## src/rtl/pipeline_arbiter.sv

```systemverilog
// Round-robin arbiter feeding NREQ valid/ready producers into one registered output slot.
// The output slot carries a source tag so results can be routed back to the producer.
module pipeline_arbiter #(
   parameter  int unsigned NREQ  = 4,
   parameter  int unsigned WIDTH = 5,
   localparam int unsigned TAGW  = (NREQ > 1) ? $clog2(NREQ) : 1
) (
   input  logic                  clk,
   input  logic                  reset,
   input  logic [NREQ-1:0]       prev_valid,
   output logic [NREQ-1:0]       this_ready,
   input  logic [NREQ*WIDTH-1:0] input_num,
   output logic                  this_valid,
   input  logic                  next_ready,
   output logic [WIDTH-1:0]      output_num,
   output logic [TAGW-1:0]       output_tag
);

   logic [TAGW-1:0] ptr;
   logic [TAGW-1:0] winner;
   logic [TAGW-1:0] ptr_next;
   logic            found;
   logic            can_accept;
   logic            take;

   // First requester at or after ptr, wrapping past NREQ-1.
   always_comb begin
      logic [TAGW-1:0] idx;
      found  = 1'b0;
      winner = '0;
      idx    = '0;
      for (int unsigned k = 0; k < NREQ; k++) begin
         idx = TAGW'((32'(ptr) + k) % NREQ);
         if (!found && prev_valid[idx]) begin
            found  = 1'b1;
            winner = idx;
         end
      end
   end

   assign can_accept = !this_valid || next_ready;
   assign take       = reset && can_accept && found;
   assign this_ready = take ? (NREQ'(1) << winner) : '0;
   assign ptr_next   = (32'(winner) == NREQ - 1) ? '0 : winner + 1'b1;

   always_ff @(posedge clk or negedge reset) begin
      if (!reset) begin
         this_valid <= 1'b0;
         output_num <= '0;
         output_tag <= '0;
         ptr        <= '0;
      end else if (take) begin
         this_valid <= 1'b1;
         output_num <= input_num[32'(winner)*WIDTH +: WIDTH];
         output_tag <= winner;
         ptr        <= ptr_next;
      end else if (next_ready) begin
         this_valid <= 1'b0;
      end
   end

`ifdef FORMAL
   a_onehot: assert property (@(posedge clk) $onehot0(this_ready));
   a_stall:  assert property (@(posedge clk) disable iff (!reset)
                (this_valid && !next_ready) |=>
                (this_valid && $stable(output_num) && $stable(output_tag)));
   a_rst:    assert property (@(posedge clk) $rose(reset) |-> !this_valid);
`endif

endmodule
```

## config.mk

```make
export PLATFORM = ihp-sg13g2
export DESIGN_NAME = pipeline_arbiter
export DESIGN_NICKNAME = d
export VERILOG_FILES = /design/src/rtl/pipeline_arbiter.sv
export SDC_FILE = /design/constraint.sdc
export NUM_CORES = 1
export LEC_CHECK = 0
export ABC_AREA = 0
export ABC_CLOCK_PERIOD_IN_PS = 1710
export BUFFER_PORTS_ARGS = -buffer_cell sg13g2_buf_2
export CORE_AREA = 18 18 81 84
export DETAILED_ROUTE_END_ITERATION = 8
export DIE_AREA = 0 0 99 102
export RECOVER_POWER = 100
export SYNTH_ARGS = -nofsm -noshare
export SYNTH_HDL_FRONTEND = slang
export SYNTH_SLANG_ARGS = --single-unit
```

## constraint.sdc

```tcl
create_clock -name clk -period 1.71 [get_ports clk]
set_clock_uncertainty 0.1 [all_clocks]
set_input_delay 0.342 -clock clk [delete_from_list [all_inputs] [get_ports clk]]
set_output_delay 0.342 -clock clk [all_outputs]
set_load 0.03 [all_outputs]
```

* After elaboration in Yosys (flattened, before gate mapping)
Cells that the tools add are included.
Widths: inputs -> output; s select.
** Word-level totals
- Register bits :: 10
- Input port bits :: 27
- Output and inout port bits :: 12
- Logic and storage cells :: 47
** Cells by class
- Add/sub/neg operators :: 4
- $mul :: 1
- Magnitude comparators :: 4
- Eq/ne operators :: 1
- Shifts and indexed selects :: 2
- Muxes and demuxes :: 20
- Reductions and logical operators :: 11
** Operators with widths (number)
- $shiftx 20x6->5 :: 1
- $lt 2x3->1 const B :: 4
- $mux 1 :: 10
- $mux 2 :: 5
- $bmux 1 s2 :: 4
- $logic_and 1x1->1 :: 5
- $mul 2x3->5 const B :: 1
- $add 2x1->2 const B :: 2
- $add 2x2->2 const B :: 2
- $logic_not 1->1 :: 4
- $mux 4 :: 1
- $shl 1x2->4 const A :: 1
- $eq 2x2->1 const B :: 1
- $reduce_bool 2->1 :: 1
- $logic_or 1x1->1 :: 1

* Depth between registers and ports, before layout
Gate-level depths: netlist of run 1.
- Depth in word-level cells :: 14
- Depth in mapped cells :: 7

* Least setup slack after synthesis of run 1
Ideal clock, no wire load.
- Path kind :: in2out
- Start point :: in prev_valid[0]
- End point :: out this_ready[3]
- Arrival time :: 1.173 ns
- Data required time :: 1.268 ns
- Path slack :: 0.095 ns
- Stages :: 6
- Path buffers :: 2
- Cells stage by stage :: mux2_1 > a22oi_1 > buf_2 > nand2_2 > buf_4 > nor3_1
** On the way
- Word-level cells in the longest chain between the ends :: 14
- Elaborated cells between the ends (all ways) :: 25
** RTL lines
- from (decl) :: RTL line 10 : input logic [NREQ-1:0] prev_valid,
- $bmux 1 s2 :: RTL line 34 : if (!found && prev_valid[idx]) begin
- $mux 1 (implied by the code) :: RTL line 34
- $mux 1 :: RTL line 34
- $logic_not 1->1 :: RTL line 34
- $logic_and 1x1->1 :: RTL line 34
- $mux 1 :: RTL line 34
- $logic_not 1->1 :: RTL line 34
- $logic_and 1x1->1 :: RTL line 34
- $mux 1 :: RTL line 34
- $logic_not 1->1 :: RTL line 34
- $logic_and 1x1->1 :: RTL line 34
- $mux 2 / $mux 1 (equally long branches) :: RTL line 34
- $shl 1x2->4 / $logic_and 1x1->1 (equally long branches) :: RTL line 43, 42
- $mux 4 * :: RTL line 43 : assign this_ready = take ? (NREQ'(1) << winner) : '0;
- to (decl) :: RTL line 11 : output logic [NREQ-1:0] this_ready,
Mark *: on every way between the ends. The rest lies on a longest branch, timed or not. The select of a mux whose other input is x is not followed.

* Final worst setup path of run 1
- Start point :: in prev_valid[0]
- End point :: out this_ready[2]
Same word-level chain as after synthesis.

==> out/qor.txt, run 1 <==
hold path cells - 1
Initial Utilization - 0.292
post-route ant nets - 0
Crit path max-delay family - compound AO/OA/AOI/OAI gates
RSZ-0062 raised after global routing - false
register area share after synthesis - 0.419
synth warn - 1
R2R Setup Slk - 350 ps
initial antenna violation count - 0
Worst Path Required - 1270 ps
count leader, synth - dfrbpq_1
worst-path fanout max - 5
Core Box Area - 0.00401 mm²
final net count - 150
Tcrit/Tclk final - 0.939
# port buffers - 38
Hold Fails Final Rpt - 0
total number of vias - 660
Max Cap Viol - 0
placed insts - 116
Vias/cell - 5.45
Synth area leader - dfrbpq_1
share of layout cells above drive strength 1 - 0.306
slowest cell on the critical path - a21o_1
crit path cell chain - buf_2 -> a21o_1 -> a21oi_1 -> o21ai_1 -> buf_1 -> nor2_1 -> and2_1 -> buf_2
crit path buf inv count - 3
Setup TNS - 0 ps
critical path's largest stage delay - 120 ps
DIE AREA - 0.0101 mm²
Worst R2R End - output_num[4]
Max Slew Vio Count - 0
total global routing overflow - 0
GPL Wtd Cong - 0.580
top_reg_cell synth - dfrbpq_1
Hold Crit Start - output_tag[1]
htree depth - 1
Fmax - 0.623 GHz
All-Layer GR Usage - 0.0427
placed cell area - 0.00155 mm²
DRC violations left - 0
Seq cells post-synth - 10
Rel. slew slack - 0.905
Post-synth top cells - dfrbpq_1, a21o_1, o21ai_1
Worst setup EP type - output pin
post-synthesis cell count - 72
status - finished clean
cell mode on critical path - buf_2
final WL - 2950 µm
die span in y - 102 µm
n_taps - 0
largest net degree at the start of global routing - 9
Critical Path Source - prev_valid[0]
pins over their fanout limit - 0
Die Wd - 99 µm
worst hold slack - 211 ps
Max Root-Sink Buffers - 2
Tmin final - 1610 ps
CTS tree - built
CTS Buf Count - 3
diodes inserted - 0
leak pwr - 156 nW
post-synth cell types - 25
CTS root buf - buf_2
Worst Hold End - output_tag[1]
r2r startpoint - ptr[1]
Max rail drop VDD - 0.00164 V
FILL cells - 281
Hold Path Class - reg2reg
Iter 0 DRT Violations - 26
Avg Cell Area, Syn - 16.3 µm²
design area - 0.00158 mm²
vias in the first global route - 726
IO Pins - 39
Syn Std Cell Area - 0.00117 mm²
post-DP HPWL - 2540 µm
post-route insts no fill - 121
first-pass GRT wire length - 4600 µm
multi-input logic area - 619 µm²
sequential cell area - 492 µm²
critical path class - in2out
Row Count - 17
final core occ - 0.393
TritonCTS Sinks - 10
Pwr Density - 547 mW/mm²
synth top area cells - dfrbpq_1, a21o_1, o21ai_1
clk slew on worst S/H paths - 50 ps
Slew @ Worst Pin - 238 ps
syn_nets - 99
drt pass-1 iters - 4
Avg WL per Cell - 24.4 µm
clock latency on the worst-skew pair - 160 ps
share of the synthesized area in the top cell type - 0.419
WP data arrival - 1160 ps
worst reg2reg path depth - 7
critical path startpoint category - input port
Area Growth Syn to Fin - 34.7%
Setup Viol. Count Final - 0
-- where the power goes --
group	internal (mW)	switching, mW
Combinational	0.143	0.192
Sequential	0.415	0.0315
Clock	0.0349	0.0462
-- area by class of cell --
type,instances,share of cell area
multi-input cells,54,0.392
flip-flops and latches,10,0.312
repair buffers,50,0.265
clock buffers,3,0.0173
inverters,4,0.0138
-- worst max path at each step --
stage                          to  cells past startpoint
global route        this_ready[2]                      8
global placement    this_ready[3]                      6
finish              this_ready[2]                      8
detailed placement  this_ready[0]                      7
floorplan           this_ready[3]                      6
CTS                 this_ready[0]                      6
-- cells in the final DEF (no fill, tap or decap), drive strengths merged --
cell type	count
nand2	2
a21o	8
mux4	1
nand3b	1
and3	4
nor3	1
and2	3
a21oi	6
xnor2	1
o21ai	8
a221oi	4
nand2b	2
nor2b	7
inv	4
a22oi	1
dfrbpq	10
mux2	2
nor4	1
buf	53
nor2	2
-- stage by stage --
| stage | worst slack [ps] | total power, mW |
|---|---|---|
| final | 104 | 0.863 |
| after global placement | 117 | 0.795 |
| after global routing | 3.38 | 0.915 |
| after floorplan | 94.9 | 0.678 |
| after detailed placement | 105 | 0.799 |
| after CTS | 69.0 | 0.881 |
-- logic make-up after synthesis --
| kind of cell | share of synthesized area |
|---|---|
| AOI/OAI and AO/OA | 0.254 |
| xor gates and xnor gates | 0.0124 |
| buffers and inverters | 0.0527 |
| DFF | 0.419 |
| muxes | 0.0636 |
| and+or+nand+nor | 0.198 |
-- layer usage --
layer / wire, µm / track usage / vias to the layer above
Metal5: 0 / 0 / -
Metal2: 1530 / 0.103 / 283
Metal3: 1400 / 0.0706 / 8
Metal1: - / - / 369
Metal4: 22 / 0 / 0
-- sequential cells by signal, summed over array words and instances (netlist names) --
register / cells
output_num: 5
output_tag: 2
ptr: 2
this_valid: 1
-- repair_timing --
item | 4_1_cts | 5_1_grt
hold buffers | 0 | 0
setup endpoints to repair | 0 | 3
resized for setup | 0 | 1
setup buffers | 0 | 2
Power figures use the tool's default switching activity.
==> inputs of run 2 (changes only) <==
- ABC_AREA: 0 -> 1
- ABC_CLOCK_PERIOD_IN_PS: 1710 -> 1500
- PLACE_DENSITY: default -> 0.68
- clock period: 1.71 -> 1.5 ns (I/O delays scaled with it)
==> run 2 against run 1 <==
The run now ends with negative setup slack unresolved. Synthesized area grew 38%. Non-clock buffer count grew 25. First-iteration DRC count grew 130%. Synthesized cell count grew 99%. Die area is the same. Worst hold slack lost 9.4 ps. Worst setup slack lost 310 ps. Final area grew 53%. Global-route usage grew 2.2 points. Cell count grew 80%. Sequential share of layout area shrank 11 points. Via count grew 71%. Critical path type is now reg2out. Highest routed layer unchanged.
==> out/qor.txt, run 2 <==
WP data arrival - 1300 ps (+140 ps)
Max Root-Sink Buffers - 2 (unchanged)
max reg flops - 5 (unchanged)
# port buffers - 38 (unchanged)
Crit path max-delay family - simple AND/OR/NAND/NOR gates
final core occ - 0.603 (+0.210)
final net count - 247 (+65%)
grt peak-use layer - Metal2
CTS tree - built
clock latency on the worst-skew pair - 150 ps (about the same)
Row Count - 17 (unchanged)
top_reg_cell synth - dfrbpq_1
Tcrit/Tclk final - 1.14
Core Box Area - 0.00401 mm² (unchanged)
register area share after synthesis - 0.302 (-0.116)
vias in the first global route - 1144 (+58%)
post-route ant nets - 0 (unchanged)
GRT Metal4 Usage - 0.00188 (+0.00188)
clk slew on worst S/H paths - 50 ps (about the same)
Seq cells post-synth - 10 (unchanged)
diodes inserted - 0 (unchanged)
Avg WL per Cell - 20.5 µm (-16%)
Metal2 Use GR - 0.176 (+0.0729)
RSZ-0062 raised after global routing - true
Tmin final - 1700 ps
Hold Fails Final Rpt - 0 (unchanged)
share of layout cells above drive strength 1 - 0.367 (+0.0612)
largest net degree at the start of global routing - 9 (unchanged)
All-Layer GR Usage - 0.0644 (+0.0217)
Rel. slew slack - 0.920 (+0.0146)
post-route insts no fill - 218 (+80%)
synth warn - 1 (unchanged)
Slew @ Worst Pin - 201 ps (-36.6 ps)
syn_nets - 170 (+72%)
IO Pins - 39 (unchanged)
CTS root buf - buf_2
final WL - 4470 µm (+51%)
critical path's largest stage delay - 210 ps (+90 ps)
Die Wd - 99 µm (unchanged)
drt pass-1 iters - 4 (unchanged)
post-DP HPWL - 3560 µm (+40%)
Syn Std Cell Area - 0.00162 mm² (+38%)
crit path cell chain - buf_8 -> buf_1 -> xor2_1 -> nor2_1 -> nor2_2 -> nand3_1 -> nand3_1 -> nor2_2 -> nand2_2 -> inv_2 -> buf_8
status - complete, but fails checks
post-synth cell types - 23 (-8.0%)
GPL Wtd Cong - 0.567 (-2.2%)
commonest non-fill, non-tap cell in the layout - buf_1
Worst setup EP type - output pin
Post-synth top cells - nand2_1, nor2_1, nand3_1
Area Growth Syn to Fin - 49.3%
most frequent cells in the layout - buf_1, nand2_1, buf_2
pins over their fanout limit - 0 (unchanged)
DIE AREA - 0.0101 mm² (unchanged)
DRC violations left - 0 (unchanged)
Iter 0 DRT Violations - 59 (+130%)
Avg Cell Area, Syn - 11.3 µm² (-30%)
share of the synthesized area in the top cell type - 0.302 (-0.116)
synth top area cells - dfrbpq_1, nand2_1, nor2_1
initial antenna violation count - 0 (unchanged)
Setup Viol. Count Final - 10 (+10)
worst setup margin - -203 ps (-307 ps)
critical path startpoint category - flip-flop
count leader, synth - nand2_1
Top Registers - output_num x5, output_tag x2, ptr x2
CTS Buf Count - 3 (unchanged)
Synth area leader - dfrbpq_1
total global routing overflow - 0 (unchanged)
placed insts - 204 (+76%)
slowest cell on the critical path - dfrbpq_2
Initial Utilization - 0.404 (+0.112)
Vias/cell - 5.18 (-5.0%)
worst-path fanout max - 4 (-1)
htree depth - 1 (unchanged)
violated checks - negative setup slack
first-pass GRT wire length - 7200 µm (+57%)
die span in y - 102 µm (unchanged)
Max Cap Viol - 0 (unchanged)
Worst Path Required - 1100 ps (-170 ps)
R2R Setup Slk - -140 ps (-490 ps)
hold_buf cts - 0 (unchanged)
TritonCTS Sinks - 10 (unchanged)
Max Slew Vio Count - 0 (unchanged)
total number of vias - 1130 (+71%)
Fmax - 0.587 GHz
post-synthesis cell count - 143 (+99%)
crit path buf inv count - 4 (+1)
Metal3 Use GR - 0.0888 (+0.0182)
FILL cells - 247 (-12%)
most flop-heavy register - output_num
Hold Path Class - reg2reg
critical path class - reg2out
n_taps - 0 (unchanged)
-- run 2: cell count changes after synthesis, sizes merged, moves of 2 or more --
cell,delta
inv,+9
a221oi,-4
and2,-3
a21o,-6
o21ai,-5
nand2,+45
a21oi,+3
nor2b,+2
and3,-4
mux2,-2
nor2,+23
nand3,+17
-- run 2: layer usage --
layer	vias up	wire, µm
Metal1	609	-
Metal2	490	2560
Metal5	-	0
Metal3	31	1790
Metal4	0	116
-- run 2: worst paths after layout --
path / from / to / cells after the start
max in group asynchronous: reset / output_num[4] / 2
setup reg to reg: ptr[0] / output_tag[1] / 17
min in group asynchronous: reset / ptr[0] / 1
setup / recovery: ptr[0] / this_ready[1] / 11
hold / removal: output_tag[0] / output_tag[0] / 2
hold reg to reg: output_tag[0] / output_tag[0] / 2
-- run 2: worst reg2reg max path, delay by kind of cell (launching register included) --
family                 cells  stage delay (ps)
buffers and inverters      9              670
flip-flops                 1              210
AND/OR/NAND/NOR            6              360
AO/OA/AOI/OAI              2              170
-- run 2: kinds of logic after synthesis --
family,Yosys count,synth area share
simple gates,101,0.506
buf+inv,16,0.0773
compound gates,14,0.0963
flops,10,0.302
xor+xnor,2,0.0179
-- run 2: area by class of cell --
type / count / area, µm² / area share
Clock buffer: 3 / 27.2 / 0.0113
Inverter: 13 / 79.8 / 0.0330
Multi-Input combinational cell: 117 / 1080 / 0.446
Sequential cell: 10 / 494 / 0.204
Timing Repair Buffer: 75 / 740 / 0.306
-- run 2: timing repair --
item / CTS / global route
gates resized for setup: 29 / 7
setup buffers: 13 / 3
endpoints found under the setup margin: 10 / 13
pin swaps: 13 / 6
-- run 2: through the flow --
stage / setup TNS (ps) / instance area [µm²] / setup WS, ps / hold slack, ps
floorplan: 0 / 1630 / 11.1 / 238
global placement: -513 / 2170 / -83.4 / 179
detailed placement: -1070 / 2170 / -134 / 198
CTS: -879 / 2410 / -158 / 216
global route: -2500 / 2420 / -320 / 231
finish: -1140 / 2420 / -203 / 202
Power of run 2 is left out: the tool's default activity adds up to more than one toggle a clock period on the data nets, which glitch-free logic cannot reach.
